==> src/rtl/clause_vote_engine.sv <==
// rtl/clause_vote_engine.sv - streaming Tsetlin clause evaluation, per-class vote sums and argmax
// Optional SUM_SATURATE_EN: clamp the vote accumulator symmetrically instead of wrapping.
module clause_vote_engine #(
    parameter int FEATURES  = 8,
    parameter int CLASS_LEN = 4,
    parameter int SUM_W     = 10
) (
    input  logic                        clock,
    input  logic                        reset,
    input  logic                        start_compute,
    input  logic [FEATURES-1:0]         input_literals,
    input  logic                        clause_valid,
    output logic                        clause_ready,
    input  logic [CLASS_LEN-1:0]        clause_class,
    input  logic                        clause_polarity,
    input  logic [2*FEATURES-1:0]       clause_include,
    input  logic                        clause_last,
    output logic                        clause_fire,
    output logic                        sum_valid,
    output logic [CLASS_LEN-1:0]        sum_class,
    output logic signed [SUM_W-1:0]     sum_value,
    output logic                        result_valid,
    output logic [CLASS_LEN-1:0]        predicted_class,
    output logic signed [SUM_W-1:0]     predicted_sum,
    output logic                        busy
);
    typedef enum logic [1:0] {S_IDLE, S_RUN, S_FLUSH, S_DONE} state_t;

    localparam logic signed [SUM_W-1:0] ONE      = SUM_W'(1);
    localparam logic signed [SUM_W-1:0] MOST_NEG = {1'b1, {(SUM_W-1){1'b0}}};
    localparam logic signed [SUM_W-1:0] SAT_MAX  = {1'b0, {(SUM_W-1){1'b1}}};
    localparam logic signed [SUM_W-1:0] SAT_MIN  = {1'b1, {(SUM_W-2){1'b0}}, 1'b1};

    state_t                   state, state_next;
    logic [FEATURES-1:0]      x_reg;
    logic [2*FEATURES-1:0]    lit;
    logic signed [SUM_W-1:0]  acc, acc_next, vote, best_sum;
    logic [CLASS_LEN-1:0]     cur_class, best_class;
    logic                     first, fire, accept, same_group;

    assign clause_ready = (state == S_RUN);
    assign busy         = (state != S_IDLE);
    assign accept       = clause_valid & clause_ready;
    assign lit          = {~x_reg, x_reg};
    assign fire         = (|clause_include) && ((clause_include & ~lit) == '0);
    assign vote         = fire ? (clause_polarity ? ONE : -ONE) : '0;
    assign same_group   = first || (clause_class == cur_class);

    always_comb begin
        acc_next = acc + vote;
`ifdef SUM_SATURATE_EN
        if ((vote == ONE && acc == SAT_MAX) || (vote == -ONE && acc == SAT_MIN))
            acc_next = acc;
`endif
    end

    always_ff @(posedge clock or negedge reset) begin
        if (!reset) state <= S_IDLE;
        else        state <= state_next;
    end

    always_comb begin
        state_next = state;
        case (state)
            S_IDLE:  if (start_compute) state_next = S_RUN;
            S_RUN:   if (accept && clause_last) state_next = S_FLUSH;
            S_FLUSH: state_next = S_DONE;
            S_DONE:  state_next = S_IDLE;
            default: state_next = S_IDLE;
        endcase
    end

    always_ff @(posedge clock or negedge reset) begin
        if (!reset) begin
            x_reg           <= '0;
            acc             <= '0;
            cur_class       <= '0;
            first           <= 1'b0;
            best_sum        <= '0;
            best_class      <= '0;
            clause_fire     <= 1'b0;
            sum_valid       <= 1'b0;
            sum_class       <= '0;
            sum_value       <= '0;
            result_valid    <= 1'b0;
            predicted_class <= '0;
            predicted_sum   <= '0;
        end else begin
            sum_valid    <= 1'b0;
            result_valid <= 1'b0;
            case (state)
                S_IDLE: if (start_compute) begin
                    x_reg       <= input_literals;
                    acc         <= '0;
                    best_sum    <= MOST_NEG;
                    best_class  <= '0;
                    first       <= 1'b1;
                    clause_fire <= 1'b0;
                end
                S_RUN: if (accept) begin
                    clause_fire <= fire;
                    first       <= 1'b0;
                    cur_class   <= clause_class;
                    if (same_group) begin
                        acc <= acc_next;
                    end else begin
                        // Class boundary: emit the closed group and rank it before restarting acc.
                        sum_valid <= 1'b1;
                        sum_class <= cur_class;
                        sum_value <= acc;
                        if (acc > best_sum) begin
                            best_sum   <= acc;
                            best_class <= cur_class;
                        end
                        acc <= vote;
                    end
                end
                S_FLUSH: begin
                    sum_valid    <= 1'b1;
                    sum_class    <= cur_class;
                    sum_value    <= acc;
                    result_valid <= 1'b1;
                    if (acc > best_sum) begin
                        best_sum        <= acc;
                        best_class      <= cur_class;
                        predicted_class <= cur_class;
                        predicted_sum   <= acc;
                    end else begin
                        predicted_class <= best_class;
                        predicted_sum   <= best_sum;
                    end
                end
                default: ;
            endcase
        end
    end
endmodule

==> config.mk <==
export PLATFORM = asap7
export DESIGN_NAME = clause_vote_engine
export DESIGN_NICKNAME = d
export VERILOG_FILES = /design/src/rtl/clause_vote_engine.sv
export SDC_FILE = /design/constraint.sdc
export NUM_CORES = 1
export LEC_CHECK = 0
export BUFFER_PORTS_ARGS = -buffer_cell BUFx4_ASAP7_75t_R
export CELL_PAD_IN_SITES_DETAIL_PLACEMENT = 0
export CELL_PAD_IN_SITES_GLOBAL_PLACEMENT = 1
export CORE_MARGIN = 0.75
export CORE_UTILIZATION = 51
export CORNER = TC
export CTS_CLUSTER_DIAMETER = 20
export DETAILED_ROUTE_END_ITERATION = 7
export PLACE_DENSITY = 0.84
export SYNTH_ARGS = -nofsm -noshare
export SYNTH_HDL_FRONTEND = slang
export SYNTH_SLANG_ARGS = --single-unit
==> constraint.sdc <==
# times in ps, capacitances in fF
create_clock -name clock -period 660 [get_ports clock]
set_input_delay 66 -clock clock [delete_from_list [all_inputs] [get_ports clock]]
set_output_delay 66 -clock clock [all_outputs]
set_load 1 [all_outputs]
==> impl_metrics.json, run 1 <==
{
  "port_buffers": 66,
  "yosys_most_used_dff": "DFFASRHQNx1_ASAP7_75t_R",
  "core_um2": 132,
  "postSynth.asyncResetShare_pct": 100,
  "ctsHoldBuffers": 0,
  "synth_cell_type_count": 42,
  "synth.ff_latch_count": 70,
  "io_pins": 67,
  "average_instance_area_after_synthesis_um2": 0.139,
  "cts_htree_levels": 3,
  "drv.max_cap_violation_count": 0,
  "drc": 0,
  "timing.max_slew.rel_slack_pct": 31.2,
  "antenna_violating_nets_left": 0,
  "holdWs_ps": 16.6,
  "max-clock-path-buffers": 2,
  "finalWorstSetupSlack_ps": 126,
  "finalMaxSlewViolations": 0,
  "route.detailed.wl_per_inst_um": 2.16,
  "cts_buffers": 9,
  "clk_root_buffer_cell": "BUFx4_ASAP7_75t_R",
  "first_global_vias": 4716,
  "initial_util_pct": 52.7,
  "synthCells": 501,
  "post-route-cell-area_um2": 80.2,
  "tritoncts_num_sinks": 70,
  "rr_endpoint": "acc[6]$_DFFE_PN0P_",
  "postCtsResizedCells": 0,
  "fmax_mhz": 1870,
  "placementRows": 42,
  "worst_ep_required_time_ps": 704,
  "finalSetupViolations": 0,
  "crit_path_max_fanout": 22,
  "p_per_area_nw_per_um2": 8460,
  "grt_max_degree": 71,
  "layout-drive-gt1-share_pct": 32.4,
  "finalClockSkew_ps": 3.93,
  "r2r_startpoint": "x_reg[5]$_DFFE_PN0P_",
  "synth_warnings": 1,
  "min_path_type": "primary input to asynchronous set/reset pin",
  "final.min_clock_period_ps": 534,
  "floorplan.die_area_um2": 173,
  "worst-endpoint-arrival_ps": 578,
  "detailedRoute.firstIterationViolations": 170,
  "viasPerCell": 7.53,
  "p_leak_nw": 60.1,
  "finish.net_count": 648,
  "floorplan.die.width_um": 13.2,
  "clk_latency_ps": 65,
  "antennaDiodeCount": 0,
  "post_dp_cell_area_um2": 78.7,
  "finalHoldViolCount": 0,
  "run_status": "finished, final reports clean",
  "netlist_area_um2": 69.4,
  "fillCellCount": 693,
  "setup_repair_after_global_routing_missed_its_margin": "no",
  "tritoncts_clock_tree": "done",
  "seq_area_frac_synth_pct": 38.2,
  "setup.worst_path.class": "register to register",
  "cts.reportedPaths.clkPinSlew_ps": 26,
  "pre_cts_slack_ps": 95.1,
  "drt_pass1_iterations": 5,
  "max-vdd-ir-drop_mv": 2.66,
  "depth_of_the_worst_register_to_register_path": 12,
  "finalCritPeriodShare_pct": 80.9,
  "via_count": 5286,
  "syn_to_final_growth_pct": 15.6,
  "die_y_um": 13.2,
  "gr-usage-all-layers_pct": 10.8,
  "routabilityCongestion": 0.554,
  "global_route.overflow_total": 0,
  "worst_slew_pin_slew_ps": 220,
  "post_cts.repair.setup_buffers": 0,
  "setup.worst_path.end_class": "register",
  "setup-tns-final_ps": 0,
  "cp-start-kind": "register",
  "place_hpwl_um": 1030,
  "setup.reg_to_reg.worst_slack_ps": 126,
  "global_route_wire_length_before_repair_um": 2410,
  "wirelength_um": 1520
}
## Yosys cell counts (5+ instances only)
master | n | area share, %
AO32x1_ASAP7_75t_R | 10 | 1.7
OA211x2_ASAP7_75t_R | 34 | 5.7
AO22x1_ASAP7_75t_R | 11 | 2.1
AND2x4_ASAP7_75t_R | 6 | 1.3
AND4x1_ASAP7_75t_R | 7 | 1.0
AO21x1_ASAP7_75t_R | 21 | 2.6
OA21x2_ASAP7_75t_R | 18 | 2.6
AND3x1_ASAP7_75t_R | 35 | 4.4
NOR2x1_ASAP7_75t_R | 20 | 2.5
OR3x1_ASAP7_75t_R | 8 | 1.0
OAI21x1_ASAP7_75t_R | 11 | 1.8
DFFASRHQNx1_ASAP7_75t_R | 70 | 38
OR4x1_ASAP7_75t_R | 13 | 1.9
XNOR2x2_ASAP7_75t_R | 8 | 1.8
BUFx2_ASAP7_75t_R | 30 | 3.1
INVx1_ASAP7_75t_R | 66 | 4.2
AOI221x1_ASAP7_75t_R | 14 | 4.1
XNOR2x1_ASAP7_75t_R | 5 | 1.3
AND2x2_ASAP7_75t_R | 31 | 3.9
AO221x1_ASAP7_75t_R | 14 | 2.9
NAND2x1_ASAP7_75t_R | 25 | 3.1
## where the power goes
| group | internal (W) | switching, W | total [W] |
|---|---|---|---|
| Clock | 0.0000296 | 0.0000505 | 0.0000801 |
| Combinational | 0.000172 | 0.000205 | 0.000377 |
| Sequential | 0.000180 | 0.0000420 | 0.000222 |
| Total | 0.000382 | 0.000298 | 0.000679 |
## cells by family after synthesis
group,Yosys count,share of synthesized area (%)
and+or+nand+nor,156,21.3
AOI/OAI and AO/OA,149,27.2
DFF,70,38.2
adders and majority gates,1,0.294
buffers and inverters,110,9.62
xor gates and xnor gates,14,3.34
other,1,0.0630
## worst max-delay path, cell delays in order, from the launching register on
cell,delay [ps]
DFFASRHQNx1_ASAP7_75t_R,71
INVx1_ASAP7_75t_R,12
AO22x1_ASAP7_75t_R,27
OR4x1_ASAP7_75t_R,50
OR3x2_ASAP7_75t_R,73
INVx2_ASAP7_75t_R,55
FAx1_ASAP7_75t_R,64
OR4x1_ASAP7_75t_R,56
INVx1_ASAP7_75t_R,13
AND3x1_ASAP7_75t_R,30
AOI21x1_ASAP7_75t_R,11
OA211x2_ASAP7_75t_R,33
OAI22x1_ASAP7_75t_R,14
## final cells by class
cell class | instances | area [um2] | share of cell area [%]
Clock buffer | 9 | 0.919 | 1.14
Tap cell | 84 | 2.45 | 3.05
Inverter | 70 | 3.24 | 4.03
Tie cell | 70 | 3.06 | 3.82
Clock inverter | 7 | 0.598 | 0.745
Timing Repair Buffer | 72 | 7.26 | 9.05
Multi-Input combinational cell | 320 | 36.2 | 45.1
Sequential cell | 70 | 26.5 | 33.1
## per-stage QoR
stage / total power, W / instances / utilization (%)
2_1_floorplan: 0.000528 / 570 / -
3_3_place_gp: 0.000597 / 686 / 59.8
3_5_place_dp: 0.000601 / 686 / 59.8
4_1_cts: 0.000680 / 702 / 61.0
5_1_grt: 0.000706 / 702 / 61.0
6_report: 0.000679 / 702 / 61.0
## how the worst max path moves through the flow
stage                    startpoint            endpoint  slack [ps]  cells after the start
6_report       x_reg[5]$_DFFE_PN0P_  acc[6]$_DFFE_PN0P_         126                     12
5_1_grt        x_reg[5]$_DFFE_PN0P_  acc[6]$_DFFE_PN0P_         111                     12
4_1_cts        x_reg[5]$_DFFE_PN0P_  acc[6]$_DFFE_PN0P_         133                     12
3_5_place_dp      clause_include[3]  acc[6]$_DFFE_PN0P_          95                     13
3_3_place_gp      clause_include[3]  acc[6]$_DFFE_PN0P_         105                     13
2_1_floorplan     clause_include[3]  acc[6]$_DFFE_PN0P_         190                     13
## routing by layer
| layer | GRT usage, % | wire [um] | vias to the layer above |
|---|---|---|---|
| M3 | 20.9 | 750 | 387 |
| M7 | 0 | 0 | - |
| M1 | - | - | 1912 |
| M5 | 3.40 | 54 | 0 |
| M2 | 26.0 | 570 | 2924 |
| M6 | 0 | 0 | 0 |
| M4 | 2.74 | 141 | 63 |
## cell usage in the layout, fill, tap and decap left out, drive strengths merged, types with 4 or more instances in the layout
master,n
OAI22,4
INV,77
AO21,21
AO32,10
AO22,11
AO221,14
OR2,4
AND2,37
BUF,81
OA211,34
OR3,9
TIEHI,70
NOR2,20
AOI21,4
OR4,13
NAND2,25
AND3,35
DFFASRHQN,70
XNOR2,13
AOI221,14
AND4,7
OA21,18
OAI21,11
No activity file was read; power rests on OpenSTA's default activity.
==> run 2, diff against run 1 <==
--- a/config.mk
+++ b/config.mk
@@ -9,11 +9,11 @@
 export CELL_PAD_IN_SITES_DETAIL_PLACEMENT = 0
 export CELL_PAD_IN_SITES_GLOBAL_PLACEMENT = 1
 export CORE_MARGIN = 0.75
-export CORE_UTILIZATION = 51
+export CORE_UTILIZATION = 47
 export CORNER = TC
 export CTS_CLUSTER_DIAMETER = 20
 export DETAILED_ROUTE_END_ITERATION = 7
-export PLACE_DENSITY = 0.84
+export PLACE_DENSITY = 0.78
 export SYNTH_ARGS = -nofsm -noshare
 export SYNTH_HDL_FRONTEND = slang
 export SYNTH_SLANG_ARGS = --single-unit
==> constraint.sdc (replaced) <==
# times in ps, capacitances in fF
create_clock -name clock -period 545 [get_ports clock]
set_input_delay 54.5 -clock clock [delete_from_list [all_inputs] [get_ports clock]]
set_output_delay 54.5 -clock clock [all_outputs]
set_load 1 [all_outputs]
==> impl_metrics.json, run 2 (same netlist as run 1, synthesis figures left out) <==
{
  "post_cts.repair.setup_buffers": 0,
  "die_y_um": 13.7,
  "total_power_w": 0.000842,
  "clk_root_buffer_cell": "BUFx4_ASAP7_75t_R",
  "floorplan.die.width_um": 13.7,
  "fillCellCount": 815,
  "via_count": 5366,
  "m4_wire_length_um": 134,
  "detailedRoute.firstIterationViolations": 190,
  "drc": 0,
  "power_frac_seq_pct": 31.8,
  "worst_slew_pin_slew_ps": 182,
  "holdWs_ps": 14.0,
  "port_buffers": 66,
  "setup.worst_path.class": "register to register",
  "clk_latency_ps": 64,
  "syn_to_final_growth_pct": 16.6,
  "floorplan.die_area_um2": 186,
  "share_clk_of_total_power_pct": 13.3,
  "viasPerCell": 7.56,
  "post-route-cell-area_um2": 81.0,
  "power_frac_comb_pct": 54.8,
  "antennaDiodeCount": 0,
  "finish.net_count": 652,
  "cp-start-kind": "register",
  "fmax_mhz": 2180,
  "global_route_wire_length_before_repair_um": 2430,
  "switchingPower_w": 0.000362,
  "initial_util_pct": 48.3,
  "place_hpwl_um": 1040,
  "cts_buffers": 9,
  "routabilityCongestion": 0.547,
  "setup.worst_path.end_class": "register",
  "gr-usage-all-layers_pct": 10.5,
  "place_inst": 694,
  "finalMaxSlewViolations": 0,
  "tritoncts_num_sinks": 70,
  "placementRows": 44,
  "setup_repair_after_global_routing_missed_its_margin": "no",
  "max-clock-path-buffers": 2,
  "timing.max_slew.rel_slack_pct": 43.2,
  "detailroute.wirelength.m3_um": 746,
  "commonest_non_fill_non_tap_cell_in_the_layout": "BUFx4_ASAP7_75t_R",
  "p_leak_nw": 61.3,
  "ctsHoldBuffers": 0,
  "setup-tns-final_ps": 0,
  "route.detailed.wl_per_inst_um": 2.18,
  "worst-endpoint-arrival_ps": 502,
  "p_per_area_nw_per_um2": 10400,
  "setup.reg_to_reg.worst_slack_ps": 87,
  "min_path_type": "primary input to register",
  "finalClockSkew_ps": 4.23,
  "critPathBufInv": 3,
  "most-common-layout-cells": "BUFx4_ASAP7_75t_R, DFFASRHQNx1_ASAP7_75t_R, TIEHIx1_ASAP7_75t_R",
  "tritoncts_clock_tree": "done",
  "io_pins": 67,
  "final.min_clock_period_ps": 458,
  "max-vdd-ir-drop_mv": 2.78,
  "multi_input_area_um2": 36.2,
  "finalSetupViolations": 0,
  "max_stage_delay_ps": 72,
  "grt_max_degree": 71,
  "drt_pass1_iterations": 4,
  "crit_path_max_fanout": 14,
  "p_sw_share_pct": 43.0,
  "finalHoldViolCount": 0,
  "layoutNonFillerInstCount": 710,
  "critical_path_cell_by_cell": "INVx1 -> AO22x1 -> OR4x1 -> OR3x2 -> INVx2 -> FAx1 -> BUFx3 -> AND4x1 -> AND3x1 -> OR4x1 -> OA211x2 -> OAI22x1",
  "wirelength_um": 1550,
  "finalCritPeriodShare_pct": 84.0,
  "antenna_violating_nets_left": 0,
  "sequential_cell_area_um2": 26.5,
  "wl_m2_um": 608,
  "first_global_vias": 4851,
  "global_route.overflow_total": 0,
  "postCtsResizedCells": 0,
  "core_um2": 144,
  "post_dp_cell_area_um2": 79.2,
  "cts_htree_levels": 3,
  "most_used_cell_cp": "OR4x1_ASAP7_75t_R",
  "run_status": "finished, final reports clean",
  "cell_internal_pwr_w": 0.000480,
  "cts.reportedPaths.clkPinSlew_ps": 26,
  "timing.critical_path.max_delay_family": "simple AND/OR/NAND/NOR gates",
  "slowest_stage": "DFFASRHQNx1_ASAP7_75t_R",
  "worst_ep_required_time_ps": 589,
  "drv.max_cap_violation_count": 0,
  "layout-drive-gt1-share_pct": 32.8
}
[run 2: cell types whose count changed in the layout (fill, tap and decap cells not counted)]
cell	delta
BUFx3_ASAP7_75t_R	+4
INVx5_ASAP7_75t_R	+4
INVx4_ASAP7_75t_R	-3
BUFx10_ASAP7_75t_R	+2
INVx3_ASAP7_75t_R	-2
INVx6_ASAP7_75t_R	-1
[run 2: area by class of cell]
| class | instances | area share, % |
|---|---|---|
| multi-input cells | 320 | 44.7 |
| flip-flops and latches | 70 | 32.8 |
| repair buffers | 76 | 9.40 |
| inverters | 70 | 4.00 |
| tie cells | 70 | 3.78 |
| well taps | 88 | 3.17 |
| clock buffers | 11 | 1.64 |
| clock inverters | 5 | 0.594 |
[run 2: through the flow]
| stage | setup WS, ps | utilization, % |
|---|---|---|
| floorplan | 86.9 | - |
| global placement | 87.1 | 55.1 |
| detailed placement | 80.1 | 55.1 |
| CTS | 89.2 | 56.4 |
| global route | 76.9 | 56.4 |
| finish | 87.2 | 56.4 |
[run 2: worst register-to-register path, stage by stage (launching register included)]
cell and delay, ps:
DFFASRHQNx1_ASAP7_75t_R 72, INVx1_ASAP7_75t_R 12, AO22x1_ASAP7_75t_R 27, OR4x1_ASAP7_75t_R 50, OR3x2_ASAP7_75t_R 42, INVx2_ASAP7_75t_R 31, FAx1_ASAP7_75t_R 37, BUFx3_ASAP7_75t_R 32
AND4x1_ASAP7_75t_R 22, AND3x1_ASAP7_75t_R 23, OR4x1_ASAP7_75t_R 37, OA211x2_ASAP7_75t_R 37, OAI22x1_ASAP7_75t_R 14
[run 2: layer usage]
metal  track usage (%)  part of all wire (%)  up-vias
M2                25.4                    39     3049
M1                   -                     -     1925
M5                3.27                   3.6        0
M6                   0                     0        0
M7                   0                     0        -
M3                20.4                    48      331
M4                2.24                   8.7       61
[run 2: power groups by stage]
stage               Sequential [W]  Combinational, W  Clock (W)
floorplan                 0.000262          0.000377          0
finish                    0.000268          0.000461   0.000112
CTS                       0.000268          0.000462   0.000114
global placement          0.000272          0.000457          0
detailed placement        0.000272          0.000461          0
global route              0.000272          0.000484   0.000119
[run 2: worst paths after layout]
| path | start | to | depth (start not counted) |
|---|---|---|---|
| worst min register to register | predicted_sum[9]$_DFFE_PN0P_ | predicted_sum[9]$_DFFE_PN0P_ | 1 |
| worst min-delay path | input_literals[1] | x_reg[1]$_DFFE_PN0P_ | 2 |
| worst max-delay path | x_reg[2]$_DFFE_PN0P_ | acc[6]$_DFFE_PN0P_ | 12 |
| min in group asynchronous | reset | best_sum[4]$_DFFE_PN0P_ | 1 |
| max in group asynchronous | reset | cur_class[1]$_DFFE_PN0P_ | 1 |
| worst max register to register | x_reg[2]$_DFFE_PN0P_ | acc[6]$_DFFE_PN0P_ | 12 |
